This run uses the ASAP7 PDK with modified .lib files. The gates' delay, capacitance and power values were changed, so the results differ from those of the original ASAP7. The other PDK files (.lef, .gds, wire RC) are unchanged.

$ cat src/rtl/i2s_rx_deser_if.sv
// Sample-pair bus between the I2S receiver and the downstream filter/FIFO stage.
// master = receiver (drives samples, status pulses), slave = consumer (drives ready).
`timescale 1ns/1ps
interface i2s_rx_deser_if #(
   parameter int DATA_W = 24
);
   logic [DATA_W-1:0] sample_l;
   logic [DATA_W-1:0] sample_r;
   logic              sample_valid;
   logic              sample_ready;
   logic              overrun;
   logic              frame_err;

   modport master (
      output sample_l, sample_r, sample_valid, overrun, frame_err,
      input  sample_ready
   );

   modport slave (
      input  sample_l, sample_r, sample_valid, overrun, frame_err,
      output sample_ready
   );
endinterface

$ cat src/rtl/i2s_rx_deser.sv
// I2S receiver: deserialises stereo serial audio into left-justified L/R pairs
// presented on a valid/ready bus. The bit clock arrives as a level in the i2s_clk
// domain and is edge-detected here. Optional saturating overrun counter enabled by
// defining I2S_RX_OVR_CNT_EN (adds the ovr_cnt port).
`timescale 1ns/1ps
module i2s_rx_deser #(
   parameter int DATA_W      = 24,
   parameter int SLOT_MAX    = 32,
   parameter int SYNC_STAGES = 2
) (
   input  logic            i2s_clk,
   input  logic            reset_n,
   input  logic            sck_in,
   input  logic            ws_in,
   input  logic            sd_in,
   i2s_rx_deser_if.master  bus
`ifdef I2S_RX_OVR_CNT_EN
   ,
   output logic [7:0]      ovr_cnt
`endif
);
   localparam int CNT_W = $clog2(SLOT_MAX + 1);
   localparam logic [CNT_W-1:0] SLOT_LAST = CNT_W'(SLOT_MAX);

   typedef enum logic [1:0] {SYNC, LEFT, RIGHT} state_t;

   // {sck, ws, sd} delayed together so their relative timing is preserved
   logic [2:0] sync_reg [SYNC_STAGES];
   logic       sck_prev_reg;

   state_t            state_reg, state_next;
   logic [DATA_W-1:0] shift_reg, shift_next;
   logic [DATA_W-1:0] left_reg, left_next;
   logic [CNT_W-1:0]  cnt_reg, cnt_next;
   logic              ws_prev_reg, ws_prev_next;
   logic [DATA_W-1:0] l_reg, l_next;
   logic [DATA_W-1:0] r_reg, r_next;
   logic              valid_reg, valid_next;
   logic              ovr_reg, ovr_next;
   logic              ferr_reg, ferr_next;

   logic              sck_d, ws_d, sd_d, bit_ev;
   logic              pair_done, err_now;
   logic [DATA_W-1:0] word_cur;

   assign sck_d  = sync_reg[SYNC_STAGES-1][2];
   assign ws_d   = sync_reg[SYNC_STAGES-1][1];
   assign sd_d   = sync_reg[SYNC_STAGES-1][0];
   assign bit_ev = sck_d & ~sck_prev_reg;

   // Input delay line and bit-clock edge history
   always_ff @(posedge i2s_clk or negedge reset_n) begin
      if (!reset_n) begin
         for (int i = 0; i < SYNC_STAGES; i++) sync_reg[i] <= 3'b000;
         sck_prev_reg <= 1'b0;
      end else begin
         sync_reg[0] <= {sck_in, ws_in, sd_in};
         for (int i = 1; i < SYNC_STAGES; i++) sync_reg[i] <= sync_reg[i-1];
         sck_prev_reg <= sck_d;
      end
   end

   // Current slot word with this event's bit placed at its MSB-first position;
   // bits beyond DATA_W fall outside the loop and are ignored, short slots stay zero-padded
   always_comb begin
      word_cur = shift_reg;
      for (int i = 0; i < DATA_W; i++) begin
         if (int'(cnt_reg) == DATA_W - 1 - i) word_cur[i] = sd_d;
      end
   end

   // Framing FSM: next state, word assembly and completion/error strobes
   always_comb begin
      state_next   = state_reg;
      shift_next   = shift_reg;
      left_next    = left_reg;
      cnt_next     = cnt_reg;
      ws_prev_next = ws_prev_reg;
      pair_done    = 1'b0;
      err_now      = 1'b0;
      if (bit_ev) begin
         ws_prev_next = ws_d;
         case (state_reg)
            SYNC: begin
               if (ws_prev_reg && !ws_d) begin
                  state_next = LEFT;
                  cnt_next   = '0;
                  shift_next = '0;
               end
            end
            LEFT, RIGHT: begin
               if (ws_d != ws_prev_reg) begin
                  // this bit is the LSB of the word on channel ws_prev
                  cnt_next   = '0;
                  shift_next = '0;
                  if (state_reg == LEFT) begin
                     left_next  = word_cur;
                     state_next = RIGHT;
                  end else begin
                     pair_done  = 1'b1;
                     state_next = LEFT;
                  end
               end else if (cnt_reg == SLOT_LAST) begin
                  err_now    = 1'b1;
                  state_next = SYNC;
                  cnt_next   = '0;
                  shift_next = '0;
               end else begin
                  cnt_next   = cnt_reg + CNT_W'(1);
                  shift_next = word_cur;
               end
            end
            default: state_next = SYNC;
         endcase
      end
   end

   // Output stage: load on completion when free or being accepted, otherwise drop
   always_comb begin
      l_next     = l_reg;
      r_next     = r_reg;
      valid_next = valid_reg & ~bus.sample_ready;
      ovr_next   = 1'b0;
      ferr_next  = err_now;
      if (pair_done) begin
         if (!valid_reg || bus.sample_ready) begin
            l_next     = left_reg;
            r_next     = word_cur;
            valid_next = 1'b1;
         end else begin
            ovr_next = 1'b1;
         end
      end
   end

   // State and output registers
   always_ff @(posedge i2s_clk or negedge reset_n) begin
      if (!reset_n) begin
         state_reg   <= SYNC;
         shift_reg   <= '0;
         left_reg    <= '0;
         cnt_reg     <= '0;
         ws_prev_reg <= 1'b0;
         l_reg       <= '0;
         r_reg       <= '0;
         valid_reg   <= 1'b0;
         ovr_reg     <= 1'b0;
         ferr_reg    <= 1'b0;
      end else begin
         state_reg   <= state_next;
         shift_reg   <= shift_next;
         left_reg    <= left_next;
         cnt_reg     <= cnt_next;
         ws_prev_reg <= ws_prev_next;
         l_reg       <= l_next;
         r_reg       <= r_next;
         valid_reg   <= valid_next;
         ovr_reg     <= ovr_next;
         ferr_reg    <= ferr_next;
      end
   end

   assign bus.sample_l     = l_reg;
   assign bus.sample_r     = r_reg;
   assign bus.sample_valid = valid_reg;
   assign bus.overrun      = ovr_reg;
   assign bus.frame_err    = ferr_reg;

`ifdef I2S_RX_OVR_CNT_EN
   logic [7:0] ovr_cnt_reg;

   // Saturating count of dropped pairs, advanced with each overrun pulse
   always_ff @(posedge i2s_clk or negedge reset_n) begin
      if (!reset_n) begin
         ovr_cnt_reg <= 8'd0;
      end else if (ovr_next && ovr_cnt_reg != 8'hFF) begin
         ovr_cnt_reg <= ovr_cnt_reg + 8'd1;
      end
   end

   assign ovr_cnt = ovr_cnt_reg;
`endif
endmodule

$ cat src/flat_wrapper.sv
// flat-port wrapper written by rule: the top's interface ports become plain ports
module i2s_rx_deser_flat 
#(
   parameter int DATA_W      = 24,
   parameter int SLOT_MAX    = 32,
   parameter int SYNC_STAGES = 2
)
  (i2s_clk, reset_n, sck_in, ws_in, sd_in, bus_sample_l, bus_sample_r, bus_sample_valid, bus_overrun, bus_frame_err, bus_sample_ready);
  i2s_rx_deser_if #(.DATA_W(DATA_W)) bus_i ();
  input  logic i2s_clk;
  input  logic reset_n;
  input  logic sck_in;
  input  logic ws_in;
  input  logic sd_in;
  output wire logic [$bits(bus_i.sample_l)-1:0] bus_sample_l;
  output wire logic [$bits(bus_i.sample_r)-1:0] bus_sample_r;
  output wire logic [$bits(bus_i.sample_valid)-1:0] bus_sample_valid;
  output wire logic [$bits(bus_i.overrun)-1:0] bus_overrun;
  output wire logic [$bits(bus_i.frame_err)-1:0] bus_frame_err;
  input wire logic [$bits(bus_i.sample_ready)-1:0] bus_sample_ready;
  assign bus_sample_l = bus_i.sample_l;
  assign bus_sample_r = bus_i.sample_r;
  assign bus_sample_valid = bus_i.sample_valid;
  assign bus_overrun = bus_i.overrun;
  assign bus_frame_err = bus_i.frame_err;
  assign bus_i.sample_ready = bus_sample_ready;
  i2s_rx_deser #(.DATA_W(DATA_W), .SLOT_MAX(SLOT_MAX), .SYNC_STAGES(SYNC_STAGES)) u_core (.i2s_clk(i2s_clk), .reset_n(reset_n), .sck_in(sck_in), .ws_in(ws_in), .sd_in(sd_in), .bus(bus_i));
endmodule
$ cat config.mk
export PLATFORM = asap7
export DESIGN_NAME = i2s_rx_deser_flat
export DESIGN_NICKNAME = d
export VERILOG_FILES = /design/src/rtl/i2s_rx_deser_if.sv /design/src/rtl/i2s_rx_deser.sv /design/src/flat_wrapper.sv
export SDC_FILE = /design/constraint.sdc
export NUM_CORES = 1
export LEC_CHECK = 0
export BC_NLDM_LIB_FILES = /design/modified/asap7sc7p5t_AO_RVT_FF_nldm_211120.lib /design/modified/asap7sc7p5t_INVBUF_RVT_FF_nldm_220122.lib /design/modified/asap7sc7p5t_OA_RVT_FF_nldm_211120.lib /design/modified/asap7sc7p5t_SIMPLE_RVT_FF_nldm_211120.lib /design/modified/asap7sc7p5t_SEQ_RVT_FF_nldm_220123.lib
export BUFFER_PORTS_ARGS = -buffer_cell BUFx2_ASAP7_75t_R
export CORE_ASPECT_RATIO = 0.5
export CORE_MARGIN = 1
export CORE_UTILIZATION = 51
export CORNER = BC
export CTS_BUF_LIST = BUFx8_ASAP7_75t_R
export DETAILED_ROUTE_END_ITERATION = 12
export PLACE_DENSITY_LB_ADDON = 0.1
export SYNTH_ARGS = -nofsm -noshare
export SYNTH_HDL_FRONTEND = slang
export SYNTH_SLANG_ARGS = --single-unit
$ cat constraint.sdc
# times in ps, capacitances in fF
create_clock -name i2s_clk -period 200 [get_ports i2s_clk]
set_input_delay 60 -clock i2s_clk [delete_from_list [all_inputs] [get_ports i2s_clk]]
set_output_delay 60 -clock i2s_clk [all_outputs]
set_load 10 [all_outputs]
$ cat asap7_excerpts/config.mk
# Some lines of asap7/config.mk
# A value set with ?= is a default, which the design's own settings replace.
export DONT_USE_CELLS          = *x1p*_ASAP7* *xp*_ASAP7*
export DONT_USE_CELLS          += SDF* ICG*
export MIN_ROUTING_LAYER       ?= M2
export MIN_CLK_ROUTING_LAYER   ?= M4
export MAX_ROUTING_LAYER       ?= M7
$ cat asap7_excerpts/tech.lef
# Some lines of asap7/lef/asap7_tech_1x_201209.lef
LAYER M2
  TYPE ROUTING ;
  DIRECTION HORIZONTAL ;
  WIDTH 0.018 ;
  PITCH 0.045 0.036 ;
END M2
LAYER M3
  TYPE ROUTING ;
  DIRECTION VERTICAL ;
  PITCH 0.036 ;
  WIDTH 0.018 ;
END M3
LAYER M4
  TYPE ROUTING ;
  DIRECTION HORIZONTAL ;
  PITCH 0.048 ;
  WIDTH 0.024 ;
END M4
LAYER M5
  TYPE ROUTING ;
  DIRECTION VERTICAL ;
  PITCH 0.048 ;
  WIDTH 0.024 ;
END M5
LAYER M6
  TYPE ROUTING ;
  DIRECTION HORIZONTAL ;
  PITCH 0.064 ;
  WIDTH 0.032 ;
END M6
LAYER M7
  TYPE ROUTING ;
  DIRECTION VERTICAL ;
  PITCH 0.064 ;
  WIDTH 0.032 ;
  TYPE ROUTING ;
  DIRECTION VERTICAL ;
END M7
# Some lines of asap7/lef/asap7sc7p5t_28_R_1x_220121a.lef
SITE asap7sc7p5t
  CLASS CORE ;
  SIZE 0.054 BY 0.270 ;
END asap7sc7p5t
$ cat asap7_excerpts/setRC.tcl
# Some lines of asap7/setRC.tcl
# kohm/um and fF/um, for estimates until the routed wires are extracted.
set_layer_rc -layer M2 -resistance 4.62311E-02 -capacitance 1.84542E-01
set_layer_rc -layer M3 -resistance 3.63251E-02 -capacitance 1.53955E-01
set_layer_rc -layer M4 -resistance 2.03083E-02 -capacitance 1.89434E-01
set_layer_rc -layer M5 -resistance 1.93005E-02 -capacitance 1.71593E-01
set_layer_rc -layer M6 -resistance 1.18619E-02 -capacitance 1.76146E-01
set_layer_rc -layer M7 -resistance 1.25311E-02 -capacitance 1.47030E-01
set_wire_rc -signal -resistance 3.23151E-02 -capacitance 1.73323E-01
set_wire_rc -clock -resistance 5.13971E-02 -capacitance 1.44549E-01
$ cat asap7_excerpts/modified/cells.lib
/* modified .lib (not the original values) */
/* Excerpt of the modified library that the flow read. Cells: for some kinds of gate, the type with
   the most total area after synthesis (run 1). Some cells of the worst setup path after synthesis
   (run 1) are included. Some of that path's arcs have their delay table, with only the index points
   near the path's slews and loads. Of an arc's conditions, only those that set its delay on the
   path are kept. Further tables are examples, with their first few index points only. Units and
   nominal conditions, the same in each file, are given once. Other cells, attributes and tables are
   omitted. */
/* /design/modified/asap7sc7p5t_AO_RVT_FF_nldm_211120.lib (modified) */
library (asap7sc7p5t_AO_RVT_FF_nldm_211120) {
  delay_model : table_lookup;
  capacitive_load_unit (1,ff);
  leakage_power_unit : "1pW";
  time_unit : "1ps";
  voltage_unit : "1V";
  input_threshold_pct_fall : 50;
  input_threshold_pct_rise : 50;
  nom_voltage : 0.77;
  output_threshold_pct_fall : 50;
  output_threshold_pct_rise : 50;
  slew_lower_threshold_pct_fall : 10;
  slew_lower_threshold_pct_rise : 10;
  slew_upper_threshold_pct_fall : 90;
  slew_upper_threshold_pct_rise : 90;
  lu_table_template (delay_template_7x7_x1) {
    variable_1 : input_net_transition;
    variable_2 : total_output_net_capacitance;
  }
  cell (AO22x2_ASAP7_75t_R) {
    area : 0.1458;
    leakage_power () {
      value : 323.022;
    }
    pin (Y) {
      direction : output;
      function : "(A1 * A2) + (B1 * B2)";
      timing () {
        related_pin : "A1";
        timing_sense : positive_unate;
        timing_type : combinational;
        cell_rise (delay_template_7x7_x1) {
          index_1 ("5, 10, 20");
          index_2 ("1.44, 2.88");
          values ( \
            "18.2521, 21.1906", \
            "19.326, 22.2467", \
            "21.3982, 24.3327" \
          );
        }
      }
    }
    pin (A1) {
      direction : input;
      capacitance : 0.629974;
    }
    pin (A2) {
      direction : input;
      capacitance : 0.684687;
    }
    pin (B1) {
      direction : input;
      capacitance : 0.670319;
    }
    pin (B2) {
      direction : input;
      capacitance : 0.713643;
    }
  }
}
/* /design/modified/asap7sc7p5t_INVBUF_RVT_FF_nldm_220122.lib (modified) */
library (asap7sc7p5t_INVBUF_RVT_FF_nldm_211120) {
  lu_table_template (delay_template_7x7_x1) {
    variable_1 : input_net_transition;
    variable_2 : total_output_net_capacitance;
  }
  cell (BUFx2_ASAP7_75t_R) {
    area : 0.0729;
    leakage_power () {
      value : 153.952;
    }
    pin (Y) {
      direction : output;
      function : "A";
    }
    pin (A) {
      direction : input;
      capacitance : 0.663598;
    }
  }
  cell (BUFx4f_ASAP7_75t_R) {
    area : 0.11664;
    pin (Y) {
      direction : output;
      function : "A";
      timing () {
        related_pin : "A";
        timing_sense : positive_unate;
        timing_type : combinational;
        cell_rise (delay_template_7x7_x1) {
          index_1 ("5, 10");
          index_2 ("5.76, 11.52, 23.04");
          values ( \
            "10.8597, 13.8823, 19.6693", \
            "11.9665, 15.0113, 20.7949" \
          );
        }
      }
    }
    pin (A) {
      direction : input;
      capacitance : 1.25344;
    }
  }
  cell (INVx1_ASAP7_75t_R) {
    area : 0.04374;
    leakage_power () {
      value : 66.2109;
    }
    pin (Y) {
      direction : output;
      function : "!A";
      timing () {
        related_pin : "A";
        timing_sense : negative_unate;
        timing_type : combinational;
        cell_rise (delay_template_7x7_x1) {
          index_1 ("5, 10");
          index_2 ("0.72, 1.44, 2.88");
          values ( \
            "3.65512, 5.04493, 7.76641", \
            "4.69528, 6.22841, 8.93762" \
          );
        }
      }
    }
    pin (A) {
      direction : input;
      capacitance : 0.635856;
    }
  }
}
/* /design/modified/asap7sc7p5t_OA_RVT_FF_nldm_211120.lib (modified) */
library (asap7sc7p5t_OA_RVT_FF_nldm_211120) {
  lu_table_template (delay_template_7x7_x1) {
    variable_1 : input_net_transition;
    variable_2 : total_output_net_capacitance;
  }
  power_lut_template (power_template_7x7_x1) {
    variable_1 : input_transition_time;
    variable_2 : total_output_net_capacitance;
  }
  cell (OA21x2_ASAP7_75t_R) {
    area : 0.10206;
    leakage_power () {
      value : 204.82;
    }
    pin (Y) {
      direction : output;
      function : "(A1 * B) + (A2 * B)";
      timing () {
        related_pin : "A2";
        timing_sense : positive_unate;
        timing_type : combinational;
        cell_rise (delay_template_7x7_x1) {
          index_1 ("5, 10, 20");
          index_2 ("1.44, 2.88");
          values ( \
            "15.0622, 17.5762", \
            "16.4267, 18.9403", \
            "19.1256, 21.6327" \
          );
        }
      }
      internal_power () {
        related_pin : "B";
        when : "(!A1 * A2)";
        rise_power (power_template_7x7_x1) {
          index_1 ("5, 10, 20");
          index_2 ("1.44, 2.88");
          values ( \
            "0.322806, 0.337745", \
            "0.314034, 0.327982", \
            "0.306964, 0.316944" \
          );
        }
      }
    }
    pin (A1) {
      direction : input;
      capacitance : 0.686376;
    }
    pin (A2) {
      direction : input;
      capacitance : 0.719824;
    }
    pin (B) {
      direction : input;
      capacitance : 0.706316;
    }
  }
}
/* /design/modified/asap7sc7p5t_SIMPLE_RVT_FF_nldm_211120.lib (modified) */
library (asap7sc7p5t_SIMPLE_RVT_FF_nldm_250407) {
  lu_table_template (delay_template_7x7) {
    variable_1 : input_net_transition;
    variable_2 : total_output_net_capacitance;
  }
  power_lut_template (power_template_7x7) {
    variable_1 : input_transition_time;
    variable_2 : total_output_net_capacitance;
  }
  cell (AND2x2_ASAP7_75t_R) {
    area : 0.08748;
    cell_leakage_power : 219.335;
    leakage_power () {
      value : 219.335;
    }
    pin (Y) {
      direction : output;
      function : "(A * B)";
    }
    pin (A) {
      direction : input;
      capacitance : 0.644701;
    }
    pin (B) {
      direction : input;
      capacitance : 0.657793;
    }
  }
  cell (AND5x2_ASAP7_75t_R) {
    area : 0.2916;
    pin (Y) {
      direction : output;
      function : "(A * B * C * D * E)";
      timing () {
        related_pin : "E";
        timing_sense : positive_unate;
        timing_type : combinational;
        cell_rise (delay_template_7x7) {
          index_1 ("10, 20");
          index_2 ("5.76, 11.52, 23.04");
          values ( \
            "34.8817, 43.5174, 58.8692", \
            "36.0526, 44.688, 60.0496" \
          );
        }
      }
    }
    pin (A) {
      direction : input;
      capacitance : 1.23876;
    }
    pin (B) {
      direction : input;
      capacitance : 1.184;
    }
    pin (C) {
      direction : input;
      capacitance : 1.22024;
    }
    pin (D) {
      direction : input;
      capacitance : 1.18228;
    }
    pin (E) {
      direction : input;
      capacitance : 1.16892;
    }
  }
  cell (NAND2x1_ASAP7_75t_R) {
    area : 0.08748;
    cell_leakage_power : 165.032;
    leakage_power () {
      value : 165.032;
    }
    pin (Y) {
      direction : output;
      function : "(!A) + (!B)";
      timing () {
        related_pin : "A";
        timing_sense : negative_unate;
        timing_type : combinational;
        cell_rise (delay_template_7x7) {
          index_1 ("5, 10, 20");
          index_2 ("0.72, 1.44, 2.88");
          values ( \
            "7.21209, 9.0742, 12.6938", \
            "8.7364, 10.6096, 14.2539", \
            "11.4337, 13.6625, 17.4505" \
          );
        }
      }
      internal_power () {
        related_pin : "B";
        rise_power (power_template_7x7) {
          index_1 ("5, 10");
          index_2 ("0.72, 1.44");
          values ( \
            "0.406617, 0.444564", \
            "0.370859, 0.403782" \
          );
        }
      }
    }
    pin (A) {
      direction : input;
      capacitance : 1.33794;
    }
    pin (B) {
      direction : input;
      capacitance : 1.33988;
    }
  }
  cell (NOR2x1_ASAP7_75t_R) {
    area : 0.08748;
    cell_leakage_power : 122.939;
    leakage_power () {
      value : 122.939;
    }
    pin (Y) {
      direction : output;
      function : "(!A * !B)";
      timing () {
        related_pin : "A";
        timing_sense : negative_unate;
        timing_type : combinational;
        cell_rise (delay_template_7x7) {
          index_1 ("5, 10");
          index_2 ("0.72, 1.44, 2.88");
          values ( \
            "5.28561, 6.75721, 9.63547", \
            "6.23502, 7.75359, 10.6463" \
          );
        }
      }
    }
    pin (A) {
      direction : input;
      capacitance : 1.10033;
    }
    pin (B) {
      direction : input;
      capacitance : 1.11523;
    }
  }
  cell (OR4x1_ASAP7_75t_R) {
    area : 0.10206;
    cell_leakage_power : 133.849;
    leakage_power () {
      value : 133.849;
    }
    pin (Y) {
      direction : output;
      function : "(A) + (B) + (C) + (D)";
      timing () {
        related_pin : "A";
        timing_sense : positive_unate;
        timing_type : combinational;
        cell_rise (delay_template_7x7) {
          index_1 ("5, 10");
          index_2 ("0.72, 1.44, 2.88");
          values ( \
            "7.14906, 8.62515, 11.3934", \
            "8.17054, 9.6484, 12.4248" \
          );
        }
      }
    }
    pin (A) {
      direction : input;
      capacitance : 0.676638;
    }
    pin (B) {
      direction : input;
      capacitance : 0.632054;
    }
    pin (C) {
      direction : input;
      capacitance : 0.630704;
    }
    pin (D) {
      direction : input;
      capacitance : 0.649356;
    }
  }
  cell (TIEHIx1_ASAP7_75t_R) {
    area : 0.04374;
    cell_leakage_power : 2.2659;
    leakage_power () {
      value : 2.2659;
    }
    pin (H) {
      direction : output;
      function : "1";
    }
  }
  cell (XOR2x1_ASAP7_75t_R) {
    area : 0.17496;
    cell_leakage_power : 263.703;
    leakage_power () {
      value : 263.703;
    }
    pin (Y) {
      direction : output;
      function : "(A * !B) + (!A * B)";
      timing () {
        related_pin : "B";
        timing_sense : positive_unate;
        timing_type : combinational;
        when : "!A";
        cell_rise (delay_template_7x7) {
          index_1 ("40, 80");
          index_2 ("0.72, 1.44, 2.88");
          values ( \
            "14.7144, 16.2039, 19.0178", \
            "17.365, 18.8879, 21.7442" \
          );
        }
      }
    }
    pin (A) {
      direction : input;
      capacitance : 1.97252;
    }
    pin (B) {
      direction : input;
      capacitance : 1.96843;
    }
  }
}
/* /design/modified/asap7sc7p5t_SEQ_RVT_FF_nldm_220123.lib (modified) */
library (asap7sc7p5t_SEQ_RVT_FF_nldm_220123) {
  lu_table_template (delay_template_7x7) {
    variable_1 : input_net_transition;
    variable_2 : total_output_net_capacitance;
  }
  power_lut_template (passive_power_template_7x1) {
    variable_1 : input_transition_time;
  }
  cell (DFFASRHQNx1_ASAP7_75t_R) {
    area : 0.37908;
    leakage_power () {
      value : 453.797;
    }
    pin (QN) {
      direction : output;
      function : "IQN";
      timing () {
        related_pin : "CLK";
        timing_sense : non_unate;
        timing_type : rising_edge;
        cell_rise (delay_template_7x7) {
          index_1 ("5, 10");
          index_2 ("2.88, 5.76, 11.52");
          values ( \
            "50.4729, 61.0219, 78.9666", \
            "52.1384, 62.6852, 80.6702" \
          );
        }
      }
    }
    pin (CLK) {
      direction : input;
      capacitance : 0.513215;
      internal_power () {
        when : "(!D * !RESETN * !SETN * !QN)";
        rise_power (passive_power_template_7x1) {
          index_1 ("5, 10, 20");
          values ( \
            "0.29436, 0.290101, 0.285975" \
          );
        }
      }
    }
    pin (D) {
      direction : input;
      capacitance : 0.635898;
    }
    pin (RESETN) {
      direction : input;
      capacitance : 0.818967;
    }
    pin (SETN) {
      direction : input;
      capacitance : 1.18775;
    }
    ff (IQN,IQNN) {
      clear : "!SETN";
      clocked_on : "CLK";
      next_state : "!D";
      preset : "!RESETN";
    }
  }
}
(results with the modified .lib)
**Yosys cells after proc, flatten, opt, wreduce, memory -nomap -nowiden**

Index checks and enable logic that the tools add are counted.

- $add $sub $neg: 1
- Equal/unequal tests: 29
- Multiplexer cells: 49
- Bitwise logic cells: 4
- Reduce and logical (&&, ||, !) cells: 12

Operators by type and width:

| kind | count |
|---|---|
| $mux 24 | 3 |
| $eq 6x6->1 const B | 9 |
| $eq 6x5->1 const B | 8 |
| $pmux 24 s2 | 1 |
| $mux 1 | 36 |
| $eq 6x4->1 const B | 4 |
| $mux 6 | 3 |
| $eq 6x3->1 const B | 2 |
| $pmux 6 s2 | 1 |
| $mux 2 | 4 |
| $add 6x1->6 const B | 1 |
| $eq 6x2->1 const B | 1 |
| $logic_not 6->1 | 1 |
| $reduce_and 3->1 | 2 |
| $pmux 2 s2 | 1 |
| $reduce_and 4->1 | 1 |
| $ne 3x1->1 const B | 1 |
| $and 1x1->1 | 2 |
| $eq 2x1->1 const B | 1 |
| $eq 2x2->1 const B | 1 |
| $logic_not 1->1 | 2 |
| $logic_not 2->1 | 1 |
| $ne 2x1->1 const B | 1 |
| $not 1->1 | 2 |
| other kinds (6) | 6 |

- Register bits after elaboration: 115
- Input bits: 6
- Output and inout port bits: 51
- Logic and storage cells: 108

**Depth between registers and ports, before layout**

Gate-level depths: netlist (run 1).

- Depth in word-level cells: 6
- Gate-level depth with buffers: 7
- Mapped depth without buffers: 5

**Worst setup path before layout (run 1)**

Ideal clock, no wire load.

- Kind: reg-to-reg
- From: reg u_core.ws_prev_reg
- To: reg u_core.l_reg[13] (netlist: u_core.bus.sample_l[13])
- Library setup time: 16.1 ps
- Arrival: 175.5 ps
- Data required time: 183.9 ps
- Setup slack: 8.5 ps
- Stages on the path, launching flop included: 8
- Path buffers: 3
- Period minus slack after synthesis: 191.5 ps
- Cell sequence: DFFASRHQNx1 -> XOR2x1 -> AND5x2 -> OA21x2 -> BUFx4f -> BUFx12f -> BUFx6f -> OA21x2

- Longest elaborated chain between the ends: 5

Ends and longest elaborated chain:

| item | line | text |
|---|---|---|
| from (decl) | i2s_rx_deser.sv:35 | `logic ws_prev_reg, ws_prev_next;` |
| from (signal assigned) | i2s_rx_deser.sv:154 | `ws_prev_reg <= ws_prev_next;` |
| $ne 1x1->1 | i2s_rx_deser.sv:92 | `if (ws_d != ws_prev_reg) begin` |
| $mux 1 | i2s_rx_deser.sv:92 |  |
| $mux 1 | i2s_rx_deser.sv:83 | `case (state_reg)` |
| $mux 1 | i2s_rx_deser.sv:81 | `if (bit_ev) begin` |
| $reduce_and 2->1 (no line) | n/a |  |
| to (signal assigned) | i2s_rx_deser.sv:155 | `l_reg <= l_next;` |
| to (decl) | i2s_rx_deser.sv:36 | `logic [DATA_W-1:0] l_reg, l_next;` |

No other way between the ends.
A chain may end at the register's enable or synchronous reset.

**Final worst setup path (run 1)**

- From: reg u_core.ws_prev_reg
- To: reg u_core.shift_reg[20]

- Longest elaborated chain between the ends: 3
- Elaborated cells on any way between the ends: 6
- Those cells by class: eq/ne: 2; mux: 2; reduce/logical: 2

Ends and longest elaborated chain:

| item | line | text |
|---|---|---|
| $ne 1x1->1 or $logic_and 1x1->1 (tied branches) | i2s_rx_deser.sv:92, i2s_rx_deser.sv:85 |  |
| $mux 24 or $ne 2x1->1 (tied branches) | n/a |  |
| $pmux 24 s2 or $reduce_and 3->1 (tied branches) | n/a |  |
| to (signal assigned) | i2s_rx_deser.sv:151 | `shift_reg <= shift_next;` |
| to (decl) | i2s_rx_deser.sv:32 | `logic [DATA_W-1:0] shift_reg, shift_next;` |

Parallel ways exist; a longest one is shown, timed or not.

**Use of the excerpt's cells after synthesis (run 1)**

Instances and area:

| cell | count | total area (um^2) |
|---|---|---|
| DFFASRHQNx1 | 115 | 43.594 |
| NAND2x1 | 68 | 5.949 |
| OA21x2 | 56 | 5.715 |
| INVx1 | 88 | 3.849 |
| AND2x2 | 30 | 2.624 |
| AO22x2 | 18 | 2.624 |
| BUFx2 | 17 | 1.239 |
| NOR2x1 | 12 | 1.050 |
| OR4x1 | 6 | 0.612 |
| AND5x2 | 2 | 0.583 |
| BUFx4f | 2 | 0.233 |
| XOR2x1 | 1 | 0.175 |
| TIEHIx1 | 1 | 0.044 |
| other types (24) | 130 | 13.661 |
| all cells | 546 | 81.954 |

**Worst setup path after synthesis (run 1), arc by arc**

Ideal clock, no wire load.

- Kind: reg-to-reg
- Clock arrival at the launching flip-flop: 0.0 ps

Arc by arc:

| cell | pins | edges | slew at the input (ps) | fanout | output load (fF) | arc delay (ps) | output arrival (ps) |
|---|---|---|---|---|---|---|---|
| DFFASRHQNx1 | CLK to QN | rise to rise | 0.0 | 6 | 5.71 | 59.2 | 59.2 |
| XOR2x1 | B to Y | rise to rise | 47.5 | 1 | 1.17 | 16.1 | 75.3 |
| AND5x2 | E to Y | rise to rise | 13.5 | 4 | 3.66 | 32.1 | 107.5 |
| OA21x2 | B to Y | rise to rise | 18.1 | 1 | 1.25 | 18.1 | 125.5 |
| BUFx4f | A to Y | rise to rise | 8.5 | 8 | 7.87 | 12.8 | 138.3 |
| BUFx12f | A to Y | rise to rise | 11.0 | 10 | 13.57 | 11.8 | 150.1 |
| BUFx6f | A to Y | rise to rise | 8.6 | 10 | 7.20 | 10.9 | 161.0 |
| OA21x2 | A2 to Y | rise to rise | 7.8 | 1 | 0.64 | 14.4 | 175.5 |

- Arrival: 175.5 ps
- Data required time: 183.9 ps
- Setup slack: 8.5 ps

(results with the modified .lib)
==> flow_summary.ini, run 1 <==
[outcome]
outcome = finished clean

[route]
dr.pass1.iters = 3
vias = 5531
routed_wl_mm = 1.51
routedWlPerCell_um = 1.86
drtIter0Drc = 153
vias_per_cell = 6.82
ant_nets = 0
drc = 0

[sta]
rsz0062_at_grt = no
fin_skew_ps = 4.65
whs_ps = 17.3
worst_pin_slew_ps = 61.8
fin_crit_ps = 196
finalHoldViolCount = 0
timing.fmax_mhz = 5100
layout_worst_path_cycle_share = 0.980
maxSlewViolCount = 0
setup_viol_count_final = 0
max_slew_margin = 0.807
fin_setup_tns_ps = 0

[floorplan]
core_area_um2 = 154
die_w_um = 19.9
dieArea_um2 = 218
die_h_um = 11.0
start_util = 0.531
io_pins = 57
rows = 32

[power_and_ir_drop]
leakagePower_uw = 0.108
switching_share = 0.405
pwr-share-clk = 0.271
ir_worst_vdd_uv = 9130
p_total_uw = 3340
seq_power_share = 0.297
cellInternalPower_uw = 1990
switchingPower_uw = 1360
p_per_area_nw_per_um2 = 34200
p_comb_frac = 0.433

[cts]
cts_buffers = 17
ctsRootBufferMaster = BUFx8
htree_levels = 4
cts_buffer_depth = 2
clock_latency_ps = 37
ctsHoldBuffers = 0
cts_tree = done
path_clk_slew_ps = 11
cts_setup_buffers = 0
clkSinkCount = 115
ctsResizeCount = 0

[setup_path]
cp_max_fo = 25
worstSetupPathType = flip-flop to flip-flop
cp_slowest_cell = DFFASRHQNx1
crit_buf_inv = 2
worstPathRequired_ps = 219
critPathMaxStageDelay_ps = 53
worstPathCellList = BUFx3 -> OA211x2 -> OR5x2 -> INVx3 -> AO22x2
cp-start-kind = flip-flop
cpLargestDelayFamily = flip-flops
worstPathArrival_ps = 215
end_kind = flip-flop

[grt]
grt_pass1_vias = 4825
grt_pass1_wl_mm = 2.41
grt_usage = 0.0868
grt_max_degree = 36
grt_overflow = 0

[place]
gp_congestion = 0.562
portBuffers = 56
dpl.hpwl_mm = 1.09

[cells_and_area]
nNetsFinal = 740
seqCellArea_um2 = 43.6
diodes = 0
num-fill-cells = 838
layout-drive-gt1-share = 0.337
syn_to_final_growth_pct = 19.1
multi_input_comb_area_um2 = 31.2

[synthesis]
postSynthAreaPerCell_um2 = 0.150
ys_warn_count = 1
yosysUniqueCellTypes = 37
seq_area_frac_synth = 0.532
syn_area_um2 = 82.0
synth_seq_cells = 115
synth.largest_area_cell = DFFASRHQNx1
synth_top_area_share = 0.532
synthCells = 546
ys_top_cells_by_area = DFFASRHQNx1, NAND2x1, OA21x2

[job]
drv_cap = 0

[worst_hold_path]
hp-class = input pin to flip-flop
-- cell type report --
type / count / area share
flip-flops and latches: 115 / 0.446
multi-input cells: 306 / 0.319
repair buffers: 88 / 0.0759
tie cells: 115 / 0.0515
inverters: 91 / 0.0414
clock buffers: 17 / 0.0305
well taps: 64 / 0.0191
clock inverters: 15 / 0.0160
-- Yosys cell counts (all sizes together) --
master / count
AND2: 31
AND3: 23
AND4: 8
AND5: 5
AO21: 35
AO22: 23
AO32: 1
AOI21: 19
BUF: 33
DFFASRHQN: 115
INV: 91
NAND2: 68
NOR2: 12
NOR3: 1
OA21: 56
OA211: 2
OAI21: 3
OAI22: 3
OR2: 1
OR3: 3
OR4: 6
OR5: 3
TIEHI: 1
XNOR2: 1
XOR2: 2
-- worst paths after layout --
path	startpoint	to	slack [ps]	cells after the start
max in group asynchronous	reset_n	u_core.bus.sample_l[11]	126	2
min reg2reg	u_core.sync_reg[4]	u_core.sync_reg[1]	31	1
min in group asynchronous	reset_n	u_core.bus.sample_r[23]	26	1
min	sck_in	u_core.sync_reg[5]	17	1
max reg2reg	u_core.ws_prev_reg	u_core.shift_reg[20]	4	5
max	u_core.ws_prev_reg	u_core.shift_reg[20]	4	5
-- worst reg2reg max path, delay by kind of cell, from the launching register on --
kind | cells | stage delay (ps)
flip-flops | 1 | 53
buffers and inverters | 2 | 33
AND/OR/NAND/NOR | 1 | 35
AO/OA/AOI/OAI | 2 | 57
-- power groups by stage --
stage	Combinational [µW]	Sequential, µW	Clock, µW
finish	1450	992	905
global route	1490	1000	940
CTS	1450	994	912
detailed placement	1450	1000	0
global placement	1440	1000	0
floorplan	1210	1000	0
-- logic make-up (layout without fill, tap and decap cells) --
group           after synthesis  after routing  share of synthesized area
xor+xnor                      3              3                    0.00605
flops                       115            115                      0.532
other cells                   1            115                   0.000534
buf+inv                     124            211                     0.0872
simple gates                161            161                      0.183
compound gates              142            142                      0.191
-- through the flow --
| stage | std cells | worst slack, ps | instance area [µm²] | utilization |
|---|---|---|---|---|
| 2_1_floorplan | 660 | 8.49 | 86.9 | - |
| 3_3_place_gp | 779 | 14.5 | 93.1 | 0.603 |
| 3_5_place_dp | 779 | 12.3 | 93.1 | 0.603 |
| 4_1_cts | 811 | 8.33 | 97.6 | 0.632 |
| 5_1_grt | 811 | 1.97 | 97.6 | 0.632 |
| 6_report | 811 | 4.06 | 97.6 | 0.632 |
-- routing by layer --
metal | GRT usage | wire length [µm]
M2 | 0.235 | 663
M3 | 0.149 | 664
M4 | 0.0269 | 147
M5 | 0.0209 | 30
M6 | 0 | 0
M7 | 0 | 0
-- placed cells by master (no fill, tap or decap), drive strengths merged, types with 5 or more instances in the layout --
cell type / n
AND2: 31
OA21: 56
AND5: 5
BUF: 105
AO22: 23
OR4: 6
AO21: 35
NOR2: 12
INV: 105
AND3: 23
DFFASRHQN: 115
AOI21: 19
NAND2: 68
AND4: 8
TIEHI: 115
Power figures use the tool's default switching activity.
==> run 2, diff against run 1 <==
Settings changed: PLACE_DENSITY from default to 0.76, PLACE_DENSITY_LB_ADDON 0.1 to default.
(results with the modified .lib)
==> flow_summary.ini, run 2 (same netlist as run 1, synthesis figures left out) <==
[outcome]
outcome = finished clean

[power_and_ir_drop]
p_per_area_nw_per_um2 = 34300
ir_worst_vdd_uv = 8930
leakagePower_uw = 0.108

[cts]
cts_tree = done
ctsRootBufferMaster = BUFx8
cts_buffer_depth = 2
htree_levels = 4
cts_buffers = 17
clock_latency_ps = 35
ctsHoldBuffers = 0
clkSinkCount = 115
ctsResizeCount = 0
cts_setup_buffers = 0
path_clk_slew_ps = 9

[setup_path]
worstPathRequired_ps = 218
critPathMaxStageDelay_ps = 52
worstPathArrival_ps = 213
worstPathCellList = BUFx3 -> INVx1 -> OA211x2 -> OR5x2 -> INVx3 -> AO22x1
rr_startpoint = u_core.sync_reg[1]
worstSetupPathType = flip-flop to flip-flop
cp-start-kind = flip-flop
cp_slowest_cell = DFFASRHQNx1
crit_path_start = u_core.sync_reg[1]
cp_max_fo = 25
end_kind = flip-flop

[route]
wl_m2_um = 554
routed_wl_mm = 1.45
drtIter0Drc = 148
routedWlPerCell_um = 1.79
dr.pass1.iters = 4
drc = 0
wl_m3_um = 664
vias = 5465
wl_m4_um = 195
vias_per_cell = 6.74
ant_nets = 0

[cells_and_area]
diodes = 0
fin_cells = 811
nNetsFinal = 740
layout_common_cells = DFFASRHQNx1, TIEHIx1, INVx1, NAND2x1
stdcell_area_um2 = 97.4
layout-drive-gt1-share = 0.337
syn_to_final_growth_pct = 18.8
num-fill-cells = 813

[sta]
fin_crit_ps = 195
finalHoldViolCount = 0
fin_setup_tns_ps = 0
maxSlewViolCount = 0
fin_skew_ps = 2.93
worst_pin_slew_ps = 74.6
setup_viol_count_final = 0
rsz0062_at_grt = no
timing.fmax_mhz = 5130
max_slew_margin = 0.767
layout_worst_path_cycle_share = 0.976

[grt]
grt_pass1_wl_mm = 2.35
m4_usage = 0.0332
grt_overflow = 0
m3_usage = 0.150
grt_max_degree = 29
busiest_layer = M2
m2_usage = 0.213
grt_pass1_vias = 4856
grt_usage = 0.0846

[place]
place_inst = 779
dpl.hpwl_mm = 1.06
gp_congestion = 0.559
portBuffers = 56
place_area_um2 = 93.0

[worst_hold_path]
hp-start = ws_in
hp-class = input pin to flip-flop

[floorplan]
dieArea_um2 = 218
die_w_um = 19.9
die_h_um = 11.0
core_area_um2 = 154
rows = 32
start_util = 0.531
io_pins = 57

[job]
drv_cap = 0
run 2: routing by layer:
layer	vias to the layer above	part of all wire
M1	2035	-
M2	2990	0.38
M3	377	0.46
M4	63	0.13
M5	0	0.024
M6	0	0
M7	-	0
run 2: final timing paths:
kind | end | slack, ps | depth (start not counted)
max | u_core.shift_reg[14] | 5 | 6
min | u_core.sync_reg[4] | 19 | 1
max reg2reg | u_core.shift_reg[14] | 5 | 6
min reg2reg | u_core.sync_reg[1] | 30 | 1
max in group asynchronous | u_core.shift_reg[0] | 117 | 2
min in group asynchronous | u_core.sync_reg[5] | 28 | 1
run 2: layout make-up:
class / instances / area (µm²) / area share
multi-input cells: 306 / 31.2 / 0.320
well taps: 64 / 1.87 / 0.0192
flip-flops and latches: 115 / 43.6 / 0.448
inverters: 91 / 4.04 / 0.0415
tie cells: 115 / 5.03 / 0.0517
clock buffers: 17 / 2.97 / 0.0306
repair buffers: 88 / 7.29 / 0.0749
clock inverters: 15 / 1.39 / 0.0142
run 2: worst max-delay path, delay by kind of cell (launching register included):
| kind | cells | cell delay (ps) |
|---|---|---|
| compound gates | 2 | 52 |
| simple gates | 1 | 31 |
| buf+inv | 3 | 37 |
| flops | 1 | 52 |
run 2: stage by stage:
step	utilization	total power (µW)	hold slack (ps)	worst slack, ps
final	0.630	3340	19.3	4.90
after global routing	0.630	3420	17.5	2.74
after CTS	0.630	3350	18.0	8.55
after detailed placement	0.602	2440	31.4	12.5
after global placement	0.602	2430	31.3	14.1
after floorplan	-	2210	31.2	8.49
run 2: power breakdown:
part / switching [µW] / internal (µW) / total (µW)
logic: 803 / 632 / 1430
registers: 141 / 852 / 993
clock network: 413 / 494 / 908
==> run 3, diff against run 2 <==
Settings changed: MAX_ROUTING_LAYER from default to M5.
(results with the modified .lib)
==> flow_summary.ini, run 3 (same netlist as run 1, synthesis figures left out) <==
[cts]
ctsResizeCount = 0
cts_buffers = 17
ctsRootBufferMaster = BUFx8
htree_levels = 4
clkSinkCount = 115
cts_tree = done
cts_buffer_depth = 2
ctsHoldBuffers = 0
clock_latency_ps = 36
cts_setup_buffers = 0
path_clk_slew_ps = 10

[cells_and_area]
layout_common_cells = DFFASRHQNx1, TIEHIx1, INVx1, NAND2x1
num-fill-cells = 774
seqCellArea_um2 = 43.6
diodes = 0
layout-drive-gt1-share = 0.339
multi_input_comb_area_um2 = 31.2
syn_to_final_growth_pct = 19.0
nNetsFinal = 740

[sta]
worst_pin_slew_ps = 68.8
rsz0062_at_grt = no
finalHoldViolCount = 0
max_slew_margin = 0.785
whs_ps = 19.1
maxSlewViolCount = 0
timing.fmax_mhz = 5170
fin_setup_tns_ps = 0
setup_viol_count_final = 0
fin_skew_ps = 3.47
fin_crit_ps = 193
layout_worst_path_cycle_share = 0.967

[floorplan]
rows = 32
core_area_um2 = 154
start_util = 0.531
die_w_um = 19.9
die_h_um = 11.0
io_pins = 57
dieArea_um2 = 218

[setup_path]
worstSetupPathType = flip-flop to flip-flop
crit_path_start = u_core.sync_reg[1]
worstPathArrival_ps = 212
reg2reg_depth = 6
rr_startpoint = u_core.sync_reg[1]
regToRegEndpoint = u_core.shift_reg[14]
cpLargestDelayFamily = flip-flops
critPathMaxStageDelay_ps = 52
crit_buf_inv = 3
worstPathRequired_ps = 218
end_kind = flip-flop
path_depth = 6
cp_max_fo = 25
crit_path_end = u_core.shift_reg[14]
cp-start-kind = flip-flop
r2r_slack_ps = 7
cp_slowest_cell = DFFASRHQNx1
worstPathCellList = BUFx3 -> INVx1 -> OA211x2 -> OR5x2 -> INVx3 -> AO22x1

[route]
ant_nets = 0
vias = 5363
routedWlPerCell_um = 1.76
dr.pass1.iters = 6
routed_wl_mm = 1.43
drtIter0Drc = 65
drc = 0
vias_per_cell = 6.61

[power_and_ir_drop]
leakagePower_uw = 0.108
p_per_area_nw_per_um2 = 34600
switching_share = 0.401
ir_worst_vdd_uv = 8920
cellInternalPower_uw = 2020
pwr-share-clk = 0.282
p_comb_frac = 0.425
seq_power_share = 0.293
switchingPower_uw = 1350

[grt]
grt_overflow = 0
grt_max_degree = 29
grt_pass1_wl_mm = 2.35
grt_pass1_vias = 4871
grt_usage = 0.109

[place]
portBuffers = 56
gp_congestion = 0.615
dpl.hpwl_mm = 1.04

[worst_hold_path]
hold_depth = 1
hp-class = input pin to flip-flop
hp-start = sck_in

[outcome]
outcome = finished clean

[job]
drv_cap = 0
run 3: power groups by stage:
| stage | clock [µW] | sequential, µW | combinational, µW |
|---|---|---|---|
| final | 952 | 991 | 1430 |
| after global routing | 985 | 1000 | 1480 |
| after CTS | 960 | 992 | 1440 |
| after detailed placement | 0 | 1000 | 1430 |
| after global placement | 0 | 1000 | 1420 |
| after floorplan | 0 | 1000 | 1210 |
run 3: layer usage:
metal / track usage / vias up / wire [µm]
M1: - / 2034 / -
M2: 0.213 / 2947 / 569
M3: 0.151 / 331 / 656
M4: 0.0287 / 51 / 169
M5: 0.0213 / 0 / 32
M6: - / 0 / 0
M7: - / - / 0
run 3: worst register-to-register path: stages (launching register included):
cell         delay (ps)
DFFASRHQNx1          52
BUFx3                14
INVx1                 8
OA211x2              26
OR5x2                31
INVx3                14
AO22x1               32
run 3: area by class of cell:
class                      instances  share of cell area
sequential                       115               0.447
multi-input combinational        306               0.320
timing repair buffer              88              0.0742
tie                              115              0.0516
inverter                          91              0.0414
clock buffer                      19              0.0341
tap                               64              0.0191
clock inverter                    13              0.0130
run 3: how the worst min path moves through the flow:
stage	endpoint	slack, ps
after floorplan	u_core.sck_d	31
after detailed placement	u_core.sync_reg[1]	31
after global routing	u_core.sync_reg[5]	17
after global placement	u_core.sd_d	31
final	u_core.sync_reg[5]	19
after CTS	u_core.sync_reg[5]	18
run 3: through the flow:
stage	setup WS (ps)	cells	utilization	instance area, µm²	power (µW)
floorplan	8.49	660	-	86.9	2210
global placement	15.0	779	0.602	92.9	2430
detailed placement	12.4	779	0.602	92.9	2430
CTS	9.32	811	0.632	97.5	3390
global route	4.43	811	0.632	97.5	3470
finish	6.54	811	0.632	97.5	3380
